### config.mk
export PLATFORM = asap7
export DESIGN_NAME = memoria_arbitro_flat
export DESIGN_NICKNAME = d
export VERILOG_FILES = /design/src/rtl/memoria_pkg.sv /design/src/rtl/memoria_arbitro_if.sv /design/src/rtl/memoria_rr2.sv /design/src/rtl/memoria_arbitro.sv /design/src/flat_wrapper.sv
export SDC_FILE = /design/constraint.sdc
export NUM_CORES = 1
export LEC_CHECK = 0
export ABC_AREA = 1
export CAP_MARGIN = 25
export CORE_MARGIN = 2
export CORE_UTILIZATION = 45
export CORNER = TC
export CTS_BUF_LIST = BUFx4_ASAP7_75t_R BUFx8_ASAP7_75t_R
export DETAILED_ROUTE_END_ITERATION = 16
export DONT_BUFFER_PORTS = 1
export PLACE_DENSITY = 0.59
export RECOVER_POWER = 100
export SETUP_SLACK_MARGIN = 40.0
export SKIP_CTS_REPAIR_TIMING = 1
export SYNTH_ARGS = -nofsm -noshare
export SYNTH_HDL_FRONTEND = slang
export SYNTH_SLANG_ARGS = --single-unit
### constraint.sdc
# times in ps, capacitances in fF
create_clock -name clk -period 460 [get_ports clk]
set_input_delay 46 -clock clk [delete_from_list [all_inputs] [get_ports clk]]
set_output_delay 46 -clock clk [all_outputs]
set_load 3 [all_outputs]
### src/rtl/memoria_pkg.sv
// memoria_pkg: shared types and defaults for the memoria_arbitro block.
// FSM state encoding, requester index constants and default geometry.
package memoria_pkg;

  // Arbiter/sequencer states: serve requesters, or sequencer owns memory
  typedef enum logic {
    ST_IDLE  = 1'b0,
    ST_CLEAR = 1'b1
  } state_t;

  // Requester indices inside the 2-bit request/grant vectors
  localparam int PORT_CPU = 0;  // CPU load/store path
  localparam int PORT_AUX = 1;  // loader / debug port

  // Default memory geometry
  localparam int DEF_ADDR_W = 8;
  localparam int DEF_DATA_W = 8;
  localparam int DEF_DEPTH  = 256;

endpackage

### src/rtl/memoria_arbitro_if.sv
// memoria_arbitro_if: requester, clear-control and memory-side signals of
// the memory arbiter, bundled with modports.
//
// Handshake: reqX is a level request held (with weX/addrX/wdataX stable)
// until the cycle in which gntX is high; gntX=1 means the access happens in
// that very cycle (write lands on the closing rising edge, rdataX is valid
// in that cycle when weX=0). A request not granted must stay asserted.
interface memoria_arbitro_if
  import memoria_pkg::*;
#(
  parameter int ADDR_W = DEF_ADDR_W,
  parameter int DATA_W = DEF_DATA_W
);
  // requester 0 (CPU)
  logic              req0;
  logic              we0;
  logic [ADDR_W-1:0] addr0;
  logic [DATA_W-1:0] wdata0;
  logic              gnt0;
  logic [DATA_W-1:0] rdata0;
  // requester 1 (loader/debug)
  logic              req1;
  logic              we1;
  logic [ADDR_W-1:0] addr1;
  logic [DATA_W-1:0] wdata1;
  logic              gnt1;
  logic [DATA_W-1:0] rdata1;
  // clear sequencer control
  logic              clr_start;
  logic              clr_busy;
  logic              clr_done;
  // single-port memory side
  logic [ADDR_W-1:0] mem_position;
  logic [DATA_W-1:0] mem_data_in;
  logic              mem_mw;
  logic [DATA_W-1:0] mem_data_out;

  // arbiter side
  modport slave (
    input  req0, we0, addr0, wdata0,
    input  req1, we1, addr1, wdata1,
    input  clr_start, mem_data_out,
    output gnt0, rdata0, gnt1, rdata1,
    output clr_busy, clr_done,
    output mem_position, mem_data_in, mem_mw
  );

  // requesters + memory side (environment)
  modport master (
    output req0, we0, addr0, wdata0,
    output req1, we1, addr1, wdata1,
    output clr_start, mem_data_out,
    input  gnt0, rdata0, gnt1, rdata1,
    input  clr_busy, clr_done,
    input  mem_position, mem_data_in, mem_mw
  );

endinterface

### src/rtl/memoria_rr2.sv
// memoria_rr2: 2-way round-robin grant. Grant is combinational from req and
// the pointer; the pointer names the favoured port and moves to the port
// that was not granted whenever a grant is issued while enabled.
module memoria_rr2
  import memoria_pkg::*;
(
  input  logic       clk,
  input  logic       r_n,
  input  logic [1:0] req,
  input  logic       en,
  output logic [1:0] gnt,
  output logic       ptr
);

  // Single-cycle grant: lone requester wins, contention resolved by pointer
  always_comb begin
    gnt = 2'b00;
    if (en) begin
      if (req == 2'b11) begin
        gnt[PORT_CPU] = (ptr == 1'b0);
        gnt[PORT_AUX] = (ptr == 1'b1);
      end else begin
        gnt = req;
      end
    end
  end

  // Pointer rotates on every grant, contended or not; frozen while disabled
  always_ff @(posedge clk or negedge r_n) begin
    if (!r_n) begin
      ptr <= 1'b0;
    end else if (en && (gnt != 2'b00)) begin
      // granting port 0 favours port 1 next, and vice versa
      ptr <= gnt[PORT_CPU];
    end
  end

endmodule

### src/rtl/memoria_arbitro.sv
// memoria_arbitro: two-port round-robin arbiter plus hardware clear
// sequencer in front of the single-port data memory (memoria_dados).
// The clear walks addresses 0..DEPTH-1 writing zero, one word per cycle.
// Optional build macro: MEMORIA_ARB_CONT_EN adds cont_cnt, a saturating
// count of contended (both requesting) IDLE cycles.
module memoria_arbitro
  import memoria_pkg::*;
#(
  parameter int ADDR_W = DEF_ADDR_W,
  parameter int DATA_W = DEF_DATA_W,
  parameter int DEPTH  = DEF_DEPTH
)
(
  input  logic               clk,
  input  logic               r_n,
  memoria_arbitro_if.slave   bus,
  output state_t             dbg_state,
  output logic               dbg_ptr
`ifdef MEMORIA_ARB_CONT_EN
  ,
  output logic [7:0]         cont_cnt
`endif
);

  // last address written by the clear walk
  localparam logic [ADDR_W-1:0] CLR_LAST = ADDR_W'(DEPTH - 1);

  state_t            state;
  logic [ADDR_W-1:0] clr_cnt;
  logic              clr_done_q;
  logic              idle;
  logic [1:0]        req_vec;
  logic [1:0]        gnt_vec;
  logic              ptr;

  assign idle               = (state == ST_IDLE);
  assign req_vec[PORT_CPU]  = bus.req0;
  assign req_vec[PORT_AUX]  = bus.req1;

  // Arbitration only runs in IDLE; the clear owns the memory otherwise
  memoria_rr2 u_rr2 (
    .clk (clk),
    .r_n (r_n),
    .req (req_vec),
    .en  (idle),
    .gnt (gnt_vec),
    .ptr (ptr)
  );

  // Clear sequencer FSM: IDLE <-> CLEAR, address counter and done pulse
  always_ff @(posedge clk or negedge r_n) begin
    if (!r_n) begin
      state      <= ST_IDLE;
      clr_cnt    <= '0;
      clr_done_q <= 1'b0;
    end else begin
      case (state)
        ST_IDLE: begin
          clr_done_q <= 1'b0;
          // the start cycle itself is still arbitrated normally
          if (bus.clr_start) begin
            state   <= ST_CLEAR;
            clr_cnt <= '0;
          end
        end
        ST_CLEAR: begin
          // clr_start is ignored here: no restart of a running clear
          clr_cnt <= clr_cnt + 1'b1;
          if (clr_cnt == CLR_LAST) begin
            state      <= ST_IDLE;
            clr_done_q <= 1'b1;
          end else begin
            clr_done_q <= 1'b0;
          end
        end
        default: begin
          state      <= ST_IDLE;
          clr_done_q <= 1'b0;
        end
      endcase
    end
  end

  // Memory-side mux: clear walk, granted port, or inert port-0 defaults
  always_comb begin
    bus.mem_position = bus.addr0;
    bus.mem_data_in  = bus.wdata0;
    bus.mem_mw       = 1'b0;
    if (state == ST_CLEAR) begin
      bus.mem_position = clr_cnt;
      bus.mem_data_in  = '0;
      bus.mem_mw       = 1'b1;
    end else if (gnt_vec[PORT_AUX]) begin
      bus.mem_position = bus.addr1;
      bus.mem_data_in  = bus.wdata1;
      bus.mem_mw       = bus.we1;
    end else if (gnt_vec[PORT_CPU]) begin
      bus.mem_mw       = bus.we0;
    end
  end

  assign bus.gnt0     = gnt_vec[PORT_CPU];
  assign bus.gnt1     = gnt_vec[PORT_AUX];
  // both read ports see the memory output; meaningful only when granted
  assign bus.rdata0   = bus.mem_data_out;
  assign bus.rdata1   = bus.mem_data_out;
  assign bus.clr_busy = (state == ST_CLEAR);
  assign bus.clr_done = clr_done_q;

  assign dbg_state    = state;
  assign dbg_ptr      = ptr;

`ifdef MEMORIA_ARB_CONT_EN
  // Saturating contention counter; accepted clr_start clears it
  always_ff @(posedge clk or negedge r_n) begin
    if (!r_n) begin
      cont_cnt <= 8'd0;
    end else if (idle && bus.clr_start) begin
      cont_cnt <= 8'd0;
    end else if (idle && bus.req0 && bus.req1 && (cont_cnt != 8'hFF)) begin
      cont_cnt <= cont_cnt + 8'd1;
    end
  end
`endif

endmodule
### src/flat_wrapper.sv
// flat-port wrapper written by rule: the top's interface ports become plain ports
module memoria_arbitro_flat import memoria_pkg::*;
#(
  parameter int ADDR_W = DEF_ADDR_W,
  parameter int DATA_W = DEF_DATA_W,
  parameter int DEPTH  = DEF_DEPTH
)
  (clk, r_n, dbg_state, dbg_ptr, bus_req0, bus_we0, bus_addr0, bus_wdata0, bus_req1, bus_we1, bus_addr1, bus_wdata1, bus_clr_start, bus_mem_data_out, bus_gnt0, bus_rdata0, bus_gnt1, bus_rdata1, bus_clr_busy, bus_clr_done, bus_mem_position, bus_mem_data_in, bus_mem_mw);
  memoria_arbitro_if #(.ADDR_W(ADDR_W), .DATA_W(DATA_W)) bus_i ();
  input  logic clk;
  input  logic r_n;
  output state_t dbg_state;
  output logic dbg_ptr;
  input wire logic [$bits(bus_i.req0)-1:0] bus_req0;
  input wire logic [$bits(bus_i.we0)-1:0] bus_we0;
  input wire logic [$bits(bus_i.addr0)-1:0] bus_addr0;
  input wire logic [$bits(bus_i.wdata0)-1:0] bus_wdata0;
  input wire logic [$bits(bus_i.req1)-1:0] bus_req1;
  input wire logic [$bits(bus_i.we1)-1:0] bus_we1;
  input wire logic [$bits(bus_i.addr1)-1:0] bus_addr1;
  input wire logic [$bits(bus_i.wdata1)-1:0] bus_wdata1;
  input wire logic [$bits(bus_i.clr_start)-1:0] bus_clr_start;
  input wire logic [$bits(bus_i.mem_data_out)-1:0] bus_mem_data_out;
  output wire logic [$bits(bus_i.gnt0)-1:0] bus_gnt0;
  output wire logic [$bits(bus_i.rdata0)-1:0] bus_rdata0;
  output wire logic [$bits(bus_i.gnt1)-1:0] bus_gnt1;
  output wire logic [$bits(bus_i.rdata1)-1:0] bus_rdata1;
  output wire logic [$bits(bus_i.clr_busy)-1:0] bus_clr_busy;
  output wire logic [$bits(bus_i.clr_done)-1:0] bus_clr_done;
  output wire logic [$bits(bus_i.mem_position)-1:0] bus_mem_position;
  output wire logic [$bits(bus_i.mem_data_in)-1:0] bus_mem_data_in;
  output wire logic [$bits(bus_i.mem_mw)-1:0] bus_mem_mw;
  assign bus_i.req0 = bus_req0;
  assign bus_i.we0 = bus_we0;
  assign bus_i.addr0 = bus_addr0;
  assign bus_i.wdata0 = bus_wdata0;
  assign bus_i.req1 = bus_req1;
  assign bus_i.we1 = bus_we1;
  assign bus_i.addr1 = bus_addr1;
  assign bus_i.wdata1 = bus_wdata1;
  assign bus_i.clr_start = bus_clr_start;
  assign bus_i.mem_data_out = bus_mem_data_out;
  assign bus_gnt0 = bus_i.gnt0;
  assign bus_rdata0 = bus_i.rdata0;
  assign bus_gnt1 = bus_i.gnt1;
  assign bus_rdata1 = bus_i.rdata1;
  assign bus_clr_busy = bus_i.clr_busy;
  assign bus_clr_done = bus_i.clr_done;
  assign bus_mem_position = bus_i.mem_position;
  assign bus_mem_data_in = bus_i.mem_data_in;
  assign bus_mem_mw = bus_i.mem_mw;
  memoria_arbitro #(.ADDR_W(ADDR_W), .DATA_W(DATA_W), .DEPTH(DEPTH)) u_core (.clk(clk), .r_n(r_n), .bus(bus_i), .dbg_state(dbg_state), .dbg_ptr(dbg_ptr));
endmodule
# Word level (Yosys, flattened, before mapping)
# Cells that the tools add are included.
[totals]
ff_bits = 11
mem_bits_rw = 0
input_bits = 47
rom_bits = 0
latchBits = 0
wordCells = 28
memories = 0
[classes]
n_lt_le_gt_ge = 0
shifts = 0
n_mul = 0
n_mux = 16
eq_ne = 3
addsub = 1
reduce_logical = 2
bitwise_logic = 2
n_div = 0
[op_table]
columns = ["operator", "n"]
rows = [
  ["$mux W8", 5],
  ["$pmux W8 S2", 1],
  ["$add A8 B1 Y8 const B", 1],
  ["$eq A8 B8 Y1 const B", 1],
  ["$mux W1", 6],
  ["$mux W2", 2],
  ["$pmux W1 S2", 2],
  ["$eq A2 B2 Y1 const B", 1],
  ["$ne A2 B2 Y1 const B", 1],
  ["$not A1 Y1", 2],
  ["$reduce_bool A2 Y1", 1],
  ["$logic_and A1 B1 Y1", 1],
]

# Logic depth before layout (Yosys ltp)
# Gate-level depths: netlist (run 1).
[depth]
ltp_word = 6
mapped_depth = 6
depth_no_buf = 6

# Cells and area by module
# A second synthesis (run 1) with hierarchy kept.
[hier_totals]
hier_cells = 147
hier_area_um2 = 17.102
[modules_own_cells]
columns = ["module", "area_per_inst_um2", "seq_area_each_um2", "instances", "cells_each"]
rows = [
  ["memoria_arbitro", 15.732, 3.791, 1, 136],
  ["memoria_rr2", 1.371, 0.379, 1, 11],
]

# Worst setup path after synthesis (run 1)
# Ideal clock, no wire load.
[synth_timing]
path_kind = "reg2out"
start = "reg u_core.u_rr2.ptr"
end = "out bus_mem_data_in[4]"
setup_slack_ps = 218.0
path_buffers = 1
t_arrival_ps = 196.0
path_stages_with_launch = 5
path_cell_list = "DFFASRHQNx1 -> AOI21x1 -> BUFx6f -> OA21x2 -> OA21x2"
[synth_via]
elab_chain_cells = 4
[synth_rtl]
columns = ["item", "line", "text"]
rows = [
  ["start: declaration", "memoria_rr2.sv:12", "output logic ptr"],
  ["start signal: assignment", "memoria_rr2.sv:34", "ptr <= gnt[PORT_CPU];"],
  ["$mux W2", "memoria_rr2.sv:19", "if (req == 2'b11) begin"],
  ["$mux W2", "memoria_rr2.sv:18", "if (en) begin"],
  ["$mux W8", "memoria_arbitro.sv:93", "end else if (gnt_vec[PORT_AUX]) begin"],
  ["$mux W8", "memoria_arbitro.sv:89", "if (state == ST_CLEAR) begin"],
  ["end: declaration", "flat_wrapper.sv:31", "output wire logic [$bits(bus_i.mem_data_in)-1:0] bus_mem_data_in;"],
]
# No other way between the ends.

# Worst setup path in the final report (run 1)
[layout_timing]
start = "reg u_core.u_rr2.ptr"
end = "out bus_mem_position[1]"
[layout_via]
elab_chain_cells = 4
[layout_rtl]
columns = ["item", "line", "text"]
rows = [
  ["$mux W2", "memoria_rr2.sv:19", ""],
  ["$mux W2", "memoria_rr2.sv:18", ""],
  ["$mux W8", "memoria_arbitro.sv:93", ""],
  ["$mux W8", "memoria_arbitro.sv:89", ""],
  ["end: declaration", "flat_wrapper.sv:30", "output wire logic [$bits(bus_i.mem_position)-1:0] bus_mem_position;"],
]
# No other way between the ends.

==> flow_metrics.py, run 1 <==
metrics = {
    "cts": {
        "clockBufferDepth": 2,
        "h-tree-depth": 1,
        "clkTransAtPathRegs_ps": 16,
        "cts_tree": "built",
        "clkSinkCount": 11,
        "root_buffer": "BUFx4",
        "clk_latency_ps": 48,
        "cts_buffers": 3,
    },
    "sta": {
        "rsz0062_at_grt": "false",
        "maxSlewHeadroom_pct": 48.7,
        "finalSetupTns_ps": 0,
        "clock_skew_ps": 1.60,
        "fin_crit_ps": 374,
        "tightest_slew_ps": 164,
        "finalSetupViolations": 0,
        "hold_viol": 0,
        "post-route-period-util_pct": 81.2,
        "hold_ws_ps": 7.61,
        "drv_slew": 0,
        "max_freq_ghz": 2.68,
    },
    "power_and_ir_drop": {
        "intPower_uw": 92.0,
        "seqPwrFrac_pct": 35.7,
        "switchingPower_uw": 82.2,
        "p_clk_share_pct": 14.4,
        "switching_share_pct": 47.2,
        "combPwrFrac_pct": 49.9,
        "powerDensity_nw_per_um2": 10900,
        "peakVddDrop_mv": 4.07,
        "total_leakage_power_nw": 11.3,
    },
    "final_layout": {
        "layout_commonest_cell": "OA21x2",
        "layout_common_cells": "OA21x2 (19), NOR2x1 (15), INVx1 (11), DFFASRHQNx1 (11), TIEHIx1 (11)",
        "layout-drive-gt1-share_pct": 27.4,
        "insertedDiodeCount": 0,
        "synthToLayoutAreaGrowth_pct": 1.39,
        "fin_nets": 172,
    },
    "detailed_routing": {
        "detail_route.drc_violations": 0,
        "ant_nets": 0,
        "first_pass_iters": 2,
        "viasPerCell": 6.52,
        "drt-wirelength-per-cell_um": 2.39,
        "routed_wl_um": 396,
        "vias": 1083,
        "first_iter_violations": 28,
    },
    "die": {
        "rows": 21,
        "fp.dieH_um": 9.91,
        "dieArea_um2": 98.2,
        "core_area_um2": 33.1,
        "start_util_pct": 47.6,
        "io_pins": 86,
        "die-width_um": 9.91,
    },
    "synth": {
        "netlist.area_leader.share_pct": 26.5,
        "ys_warn_count": 1,
        "syn_area_per_cell_um2": 0.121,
        "synthArstFlopShare_pct": 100,
        "synth.area.top_cells": "DFFASRHQNx1 (27%), OA21x2 (12%), BUFx2 (8.3%), NOR2x1 (7.8%), OAI21x1 (6.7%)",
        "ys_seq_area_share_pct": 26.5,
        "yosys.cell_types.count": 27,
        "synth_flop_cell": "DFFASRHQNx1",
        "netlist_area_um2": 15.7,
        "synthCells": 130,
        "yosys_register_bits": 11,
        "synth_top_area_cell": "DFFASRHQNx1",
    },
    "setup_path": {
        "critPathBufInv": 2,
        "timing.rr.start": "u_core.bus.clr_busy",
        "crit_type": "register to output pin",
        "cp_data_required_time_ps": 414,
        "path_max_fanout": 16,
        "cp.arrival_ps": 328,
        "critPathSlowestCell": "INVx1",
        "worstSetupEndpointType": "output pin",
        "cp-start-kind": "register",
        "cp_slowest_stage_delay_ps": 77,
        "critPathLaunch": "u_core.u_rr2.ptr",
        "crit_family": "buffers and inverters",
        "crit_chain": "AOI21x1 -> BUFx2 -> INVx1 -> NOR2x1 -> OAI22x1",
    },
    "hold_path": {
        "min-delay-start": "bus_clr_start",
        "hold_path_class": "primary input to register",
    },
    "global_route": {
        "grt_pass1_vias": 998,
        "grt_first_pass_wirelength_um": 603,
        "gr-total-overflow": 0,
        "grt_max_degree": 19,
        "grt_usage_pct": 4.85,
    },
    "run_status": {
        "status": "complete, no violations",
    },
    "place": {
        "dpl.hpwl_um": 346,
        "port_buffers": 0,
        "routabilityCongestion": 0.486,
    },
    "run": {
        "drv_cap": 0,
    },
}
[metrics by stage]
stage                     cell area (um^2)  cells  power (mW)  utilization (%)  setup slack, ps
final                                 16.0    166       0.174             48.2             86.4
after global routing                  16.0    166       0.183             48.2             65.3
after CTS                             15.9    163       0.177             48.0              112
after detailed placement              15.5    159       0.152             46.8              166
after global placement                15.5    159       0.151             46.8              169
after floorplan                       16.2    140       0.150                -              218
[flip-flops by register name, summed over array words and instances (netlist names)]
signal	cells
u_core.bus.clr_busy	1
u_core.bus.clr_done	1
u_core.clr_cnt	8
u_core.u_rr2.ptr	1
[logic make-up after synthesis]
| kind of cell | count (synthesis) | synth area share, % |
|---|---|---|
| AO/OA/AOI/OAI | 49 | 35.2 |
| buffers and inverters | 36 | 16.7 |
| flip-flops | 11 | 26.5 |
| AND/OR/NAND/NOR | 32 | 20.3 |
| XOR/XNOR | 1 | 1.02 |
| other | 1 | 0.278 |
[path summary, 6_finish.rpt]
path / to / slack [ps] / depth (start not counted)
setup / recovery: bus_mem_position[1] / 86 / 5
hold / removal: u_core.clr_cnt[6] / 8 / 2
setup reg to reg: u_core.clr_cnt[1] / 128 / 3
hold reg to reg: u_core.clr_cnt[7] / 63 / 1
max in group asynchronous: u_core.u_rr2.ptr / 433 / 2
min in group asynchronous: u_core.clr_cnt[4] / 13 / 2
[Yosys cell counts (all sizes together) (2+ instances only)]
cell and count:
OAI21 9, NOR2 16, BUF 24, DFFASRHQN 11
AOI21 8, OA21 19, AO21 4, INV 12
OAI22 5, NAND2 10, NAND3 2
[power by group through the flow]
stage | Sequential, mW | Combinational (mW) | Clock (mW)
after floorplan | 0.0617 | 0.0879 | 0
after global placement | 0.0640 | 0.0872 | 0
after detailed placement | 0.0645 | 0.0876 | 0
after CTS | 0.0639 | 0.0879 | 0.0255
after global routing | 0.0640 | 0.0919 | 0.0267
final | 0.0622 | 0.0870 | 0.0251
[layer usage]
| metal | vias up | GRT usage (%) | wire length, um |
|---|---|---|---|
| M1 | 392 | - | - |
| M2 | 539 | 8.95 | 128 |
| M4 | 59 | 3.57 | 64 |
| M7 | - | 0 | 0 |
| M3 | 91 | 7.21 | 142 |
| M5 | 2 | 4.92 | 61 |
| M6 | 0 | 0 | 0 |
[layout make-up]
type                            instances  area, um^2
Clock buffer                            4       0.408
Fill cell                             182        17.1
Inverter                               12       0.539
Multi-Input combinational cell         82        8.84
Sequential cell                        11        4.17
Tap cell                               42        1.22
Tie cell                               11       0.481
Timing Repair Buffer                    4       0.292
Power figures use the tool's default switching activity.
==> run 2, diff against run 1 <==
clock period = 367 ps   (was 460 ps; I/O delays follow)
==> run 2 against run 1 <==
Net effect:
- global-route usage down 0.23 points
- register-to-register slack lost 26 ps
- die area did not move
- critical path depth stayed put
- clock power up 26%
- count of clock-buffer cells in the layout is the same
- first-iteration DRC count is 64% lower
- wire length fell by 1.0%
- core utilization is 0.88 points higher
==> flow_metrics.py, run 2 (synthesis results as in run 1) <==
metrics = {
    "run_status": {
        "status": "complete, no violations",
    },
    "final_layout": {
        "largest-register": "u_core.clr_cnt",
        "post-route-util_pct": 49.1,
        "largest_reg_flops": 8,
        "insertedDiodeCount": 0,
        "stdcell_area_um2": 16.2,
        "layout-drive-gt1-share_pct": 30.7,
        "layout_common_cells": "OA21x2 (19), NOR2x1 (15), DFFASRHQNx1 (11), TIEHIx1 (11)",
        "fin_nets": 175,
        "layout_commonest_cell": "OA21x2",
        "synthToLayoutAreaGrowth_pct": 3.24,
    },
    "global_route": {
        "grt_pass1_vias": 1011,
        "grt_first_pass_wirelength_um": 585,
        "grt_max_degree": 19,
        "gr-total-overflow": 0,
        "grt_usage_pct": 4.62,
    },
    "power_and_ir_drop": {
        "p_total_uw": 219,
        "powerDensity_nw_per_um2": 13500,
        "peakVddDrop_mv": 5.80,
        "total_leakage_power_nw": 11.9,
    },
    "setup_path": {
        "crit_type": "register to output pin",
        "crit_chain": "AOI21x1 -> BUFx2 -> INVx4 -> NOR2x1 -> OAI22x1",
        "path_max_fanout": 16,
        "cp_data_required_time_ps": 330,
        "cp.arrival_ps": 283,
        "cp-start-kind": "register",
        "cp_slowest_stage_delay_ps": 72,
        "critPathSlowestCell": "DFFASRHQNx1",
        "worstSetupEndpointType": "output pin",
    },
    "die": {
        "fp.dieH_um": 9.91,
        "io_pins": 86,
        "die-width_um": 9.91,
        "dieArea_um2": 98.2,
        "start_util_pct": 47.6,
        "core_area_um2": 33.1,
        "rows": 21,
    },
    "cts": {
        "cts_buffers": 3,
        "clkTransAtPathRegs_ps": 17,
        "clkSinkCount": 11,
        "h-tree-depth": 1,
        "root_buffer": "BUFx4",
        "clk_latency_ps": 48,
        "clockBufferDepth": 2,
        "cts_tree": "built",
    },
    "sta": {
        "finalSetupViolations": 0,
        "maxSlewHeadroom_pct": 76.9,
        "finalSetupTns_ps": 0,
        "max_freq_ghz": 3.13,
        "post-route-period-util_pct": 87.1,
        "hold_viol": 0,
        "rsz0062_at_grt": "false",
        "fin_crit_ps": 320,
        "clock_skew_ps": 1.98,
        "drv_slew": 0,
        "tightest_slew_ps": 74.1,
    },
    "detailed_routing": {
        "first_iter_violations": 10,
        "drt-wirelength-per-cell_um": 2.32,
        "first_pass_iters": 2,
        "detail_route.drc_violations": 0,
        "ant_nets": 0,
        "vias": 1071,
        "routed_wl_um": 392,
        "viasPerCell": 6.34,
    },
    "place": {
        "dpl.hpwl_um": 341,
        "routabilityCongestion": 0.487,
        "placed_area_um2": 15.6,
        "port_buffers": 0,
    },
    "hold_path": {
        "hold_path_class": "primary input to async pin",
    },
    "run": {
        "drv_cap": 0,
    },
}
[run 2: changes by cell type in the layout (fill, tap and decap cells not counted), sizes merged]
cell / before / now
BUF: 8 / 11
[run 2: area by class of cell]
| cell class | count | area [um^2] |
|---|---|---|
| clock buffer | 4 | 0.408 |
| fill | 189 | 16.8 |
| inverter | 12 | 0.598 |
| multi-input combinational | 82 | 8.84 |
| sequential | 11 | 4.17 |
| tap | 42 | 1.22 |
| tie | 11 | 0.481 |
| timing repair buffer | 7 | 0.525 |
[run 2: layer usage]
layer | wire length (um) | vias up | part of all wire [%] | track usage (%)
M1 | - | 398 | - | -
M2 | 131 | 540 | 33 | 9.01
M3 | 142 | 77 | 36 | 7.15
M4 | 65 | 56 | 17 | 3.77
M5 | 52 | 0 | 13 | 3.33
M6 | 0 | 0 | 0 | 0
M7 | 0 | - | 0 | 0
[run 2: critical path, delay by kind of cell (launching register included)]
kind,cells,cell delay [ps]
AND/OR/NAND/NOR,1,20
flip-flops,1,72
AO/OA/AOI/OAI,2,57
buffers and inverters,2,81
[run 2: worst paths after layout]
check | from | to | slack, ps | cells after the start
max | u_core.u_rr2.ptr | bus_mem_position[4] | 47 | 5
min | r_n | u_core.clr_cnt[5] | 3 | 2
max reg2reg | u_core.bus.clr_busy | u_core.clr_cnt[5] | 102 | 5
min reg2reg | u_core.clr_cnt[7] | u_core.clr_cnt[7] | 62 | 1
max in group asynchronous | r_n | u_core.clr_cnt[2] | 348 | 2
min in group clk | bus_clr_start | u_core.clr_cnt[6] | 15 | 3
[run 2: per-stage QoR]
step           setup slack [ps]  hold slack, ps  std cells
2_1_floorplan               134            15.5        140
3_3_place_gp               91.1            15.8        161
3_5_place_dp               85.3            15.8        161
4_1_cts                    32.9           -37.5        165
5_1_grt                    34.8            3.71        169
6_report                   47.3            3.10        169
[run 2: power breakdown]
| group | switching (mW) | internal [mW] | total, mW |
|---|---|---|---|
| registers | 0.0204 | 0.0569 | 0.0773 |
| logic | 0.0705 | 0.0394 | 0.110 |
| clock network | 0.0121 | 0.0194 | 0.0316 |
==> run 3, diff against run 2 <==
ABC_AREA = not set   (was 1)
==> run 3 against run 2 <==
Net effect:
- die area rose by 5.4%
- wire length rose by 10%
- non-clock buffer count fell by 1
- fmax fell by 1.5%
- critical endpoint is now bus_mem_position[0]
- largest power group unchanged
==> flow_metrics.py, run 3 <==
metrics = {
    "run_status": {
        "status": "complete, no violations",
    },
    "global_route": {
        "gr-total-overflow": 0,
        "grt_max_degree": 20,
        "grt_pass1_vias": 1153,
        "grt_usage_pct": 4.96,
        "grt_first_pass_wirelength_um": 627,
    },
    "sta": {
        "post-route-period-util_pct": 88.4,
        "fin_crit_ps": 324,
        "clock_skew_ps": 1.62,
        "rsz0062_at_grt": "false",
        "hold_viol": 0,
        "drv_slew": 0,
        "finalSetupTns_ps": 0,
        "maxSlewHeadroom_pct": 62.2,
        "max_freq_ghz": 3.08,
        "finalSetupViolations": 0,
        "tightest_slew_ps": 121,
    },
    "synth": {
        "synthArstFlopShare_pct": 100,
        "synth_comb_area_leader": "compound AO/OA/AOI/OAI gates",
        "ys_warn_count": 1,
        "synth-simple-area-share_pct": 24.2,
        "syn_area_per_cell_um2": 0.119,
        "netlist_area_um2": 17.2,
        "synthAdderAreaFrac_pct": 0,
        "synth_xor_area_share_pct": 1.87,
        "yosysMostFrequentCell": "OA21x2",
        "synth.area.top_cells": "DFFASRHQNx1 (24%), OA21x2 (15%), BUFx2 (11%), OA31x2 (10%), AND3x1 (9.2%)",
        "yosys_register_bits": 11,
        "yosys.cell_types.count": 21,
        "synth_compound_area_share_pct": 34.3,
        "netlist.area_leader.share_pct": 24.3,
        "ys_seq_area_share_pct": 24.3,
        "synthTopCellsByCount": "OA21x2 (26), BUFx2 (25), AND3x1 (18)",
        "synth_flop_cell": "DFFASRHQNx1",
        "synthCells": 144,
        "synth_top_area_cell": "DFFASRHQNx1",
    },
    "final_layout": {
        "stdcell_area_um2": 17.5,
        "layout-drive-gt1-share_pct": 37.0,
        "n_fill_cell": 198,
        "post-route-util_pct": 48.1,
        "layout_commonest_cell": "OA21x2",
        "layout_common_cells": "OA21x2 (26), AND3x1 (18), NAND2x1 (13), DFFASRHQNx1 (11), TIEHIx1 (11)",
        "insertedDiodeCount": 0,
        "largest_reg_flops": 8,
        "synthToLayoutAreaGrowth_pct": 1.61,
        "largest-register": "u_core.clr_cnt",
        "fin_nets": 183,
    },
    "setup_path": {
        "worstSetupEndpointType": "output pin",
        "critPathSlowestCell": "DFFASRHQNx1",
        "cp.arrival_ps": 288,
        "r2r_setup_slack_ps": 120,
        "reg2regPathDepth": 5,
        "crit_family": "buffers and inverters",
        "rr_endpoint": "u_core.u_rr2.ptr",
        "critPathBufInv": 3,
        "timing.rr.start": "u_core.bus.clr_busy",
        "cp_data_required_time_ps": 330,
        "cp_slowest_stage_delay_ps": 54,
        "crit_chain": "BUFx2 -> INVx1 -> BUFx2 -> NAND2x1 -> OA31x2",
        "path_max_fanout": 18,
        "cp-start-kind": "register",
        "crit_type": "register to output pin",
        "cpMostUsedCell": "BUFx2",
    },
    "detailed_routing": {
        "first_iter_violations": 55,
        "m3_length_um": 177,
        "routed_wl_um": 432,
        "viasPerCell": 7.12,
        "ant_nets": 0,
        "routedLengthm2_um": 122,
        "route.m4.wl_um": 80,
        "vias": 1274,
        "detail_route.drc_violations": 0,
        "first_pass_iters": 4,
        "drt-wirelength-per-cell_um": 2.41,
    },
    "place": {
        "placed_area_um2": 16.9,
        "dpl.hpwl_um": 358,
        "routabilityCongestion": 0.530,
        "port_buffers": 0,
    },
    "cts": {
        "cts_buffers": 3,
        "root_buffer": "BUFx4",
        "clk_latency_ps": 47,
        "cts_tree": "built",
        "clockBufferDepth": 2,
        "h-tree-depth": 1,
        "clkTransAtPathRegs_ps": 15,
        "clkSinkCount": 11,
    },
    "power_and_ir_drop": {
        "powerDensity_nw_per_um2": 11900,
        "total_leakage_power_nw": 11.8,
        "switching_share_pct": 40.7,
        "switchingPower_uw": 84.3,
        "intPower_uw": 123,
        "p_total_uw": 207,
        "combPwrFrac_pct": 46.6,
        "seqPwrFrac_pct": 38.5,
        "peakVddDrop_mv": 3.08,
        "p_clk_share_pct": 14.9,
    },
    "die": {
        "core_area_um2": 36.2,
        "fp.dieH_um": 10.2,
        "dieArea_um2": 104,
        "die-width_um": 10.2,
        "io_pins": 86,
        "start_util_pct": 47.4,
        "rows": 22,
    },
    "run": {
        "drv_cap": 0,
    },
    "hold_path": {
        "hold_path_class": "primary input to async pin",
    },
}
## run 3: cell type report
class,instances,area [um^2],share of cell area [%]
timing repair buffer,6,0.437,2.51
tie,11,0.481,2.76
inverter,7,0.306,1.75
sequential,11,4.17,23.9
tap,44,1.28,7.35
multi-input combinational,96,10.4,59.4
clock buffer,4,0.408,2.34
## run 3: power groups by stage
stage                     Sequential (mW)  Combinational (mW)  Clock, mW
after floorplan                    0.0718               0.107          0
after global placement             0.0805              0.0958          0
after detailed placement           0.0806              0.0962          0
after CTS                          0.0797              0.0966     0.0312
after global routing               0.0813               0.102     0.0326
final                              0.0796              0.0966     0.0308
## run 3: how the worst max path moves through the flow
stage / from / end / slack [ps] / depth (start not counted)
after floorplan: u_core.u_rr2.ptr / bus_mem_position[6] / 123 / 4
after global placement: u_core.u_rr2.ptr / bus_mem_position[3] / 116 / 3
after detailed placement: u_core.u_rr2.ptr / bus_mem_position[3] / 117 / 3
after CTS: u_core.u_rr2.ptr / bus_mem_position[3] / 61 / 3
after global routing: u_core.bus.clr_busy / bus_mem_position[4] / 29 / 5
final: u_core.bus.clr_busy / bus_mem_position[0] / 43 / 5
## run 3: logic make-up (layout without fill, tap and decap cells)
| family | count (synthesis) | count (layout) |
|---|---|---|
| AOI/OAI and AO/OA | 47 | 47 |
| and+or+nand+nor | 47 | 47 |
| xor gates and xnor gates | 2 | 2 |
| other | 1 | 11 |
| buffers and inverters | 36 | 17 |
| DFF | 11 | 11 |
## run 3: layer usage
metal  track usage (%)  vias to the layer above  part of all wire (%)
M5                4.04                        0                    12
M3                8.30                      100                    41
M1                   -                      463                     -
M4                4.96                       64                    19
M7                   0                        -                     0
M6                   0                        0                     0
M2                7.73                      647                    28
## run 3: per-stage QoR
step | hold slack, ps | instances | setup slack (ps)
floorplan | 15.5 | 154 | 123
global placement | 15.9 | 172 | 116
detailed placement | 15.8 | 172 | 117
CTS | -37.0 | 176 | 61.4
global route | 3.41 | 179 | 28.7
finish | 3.62 | 179 | 42.5
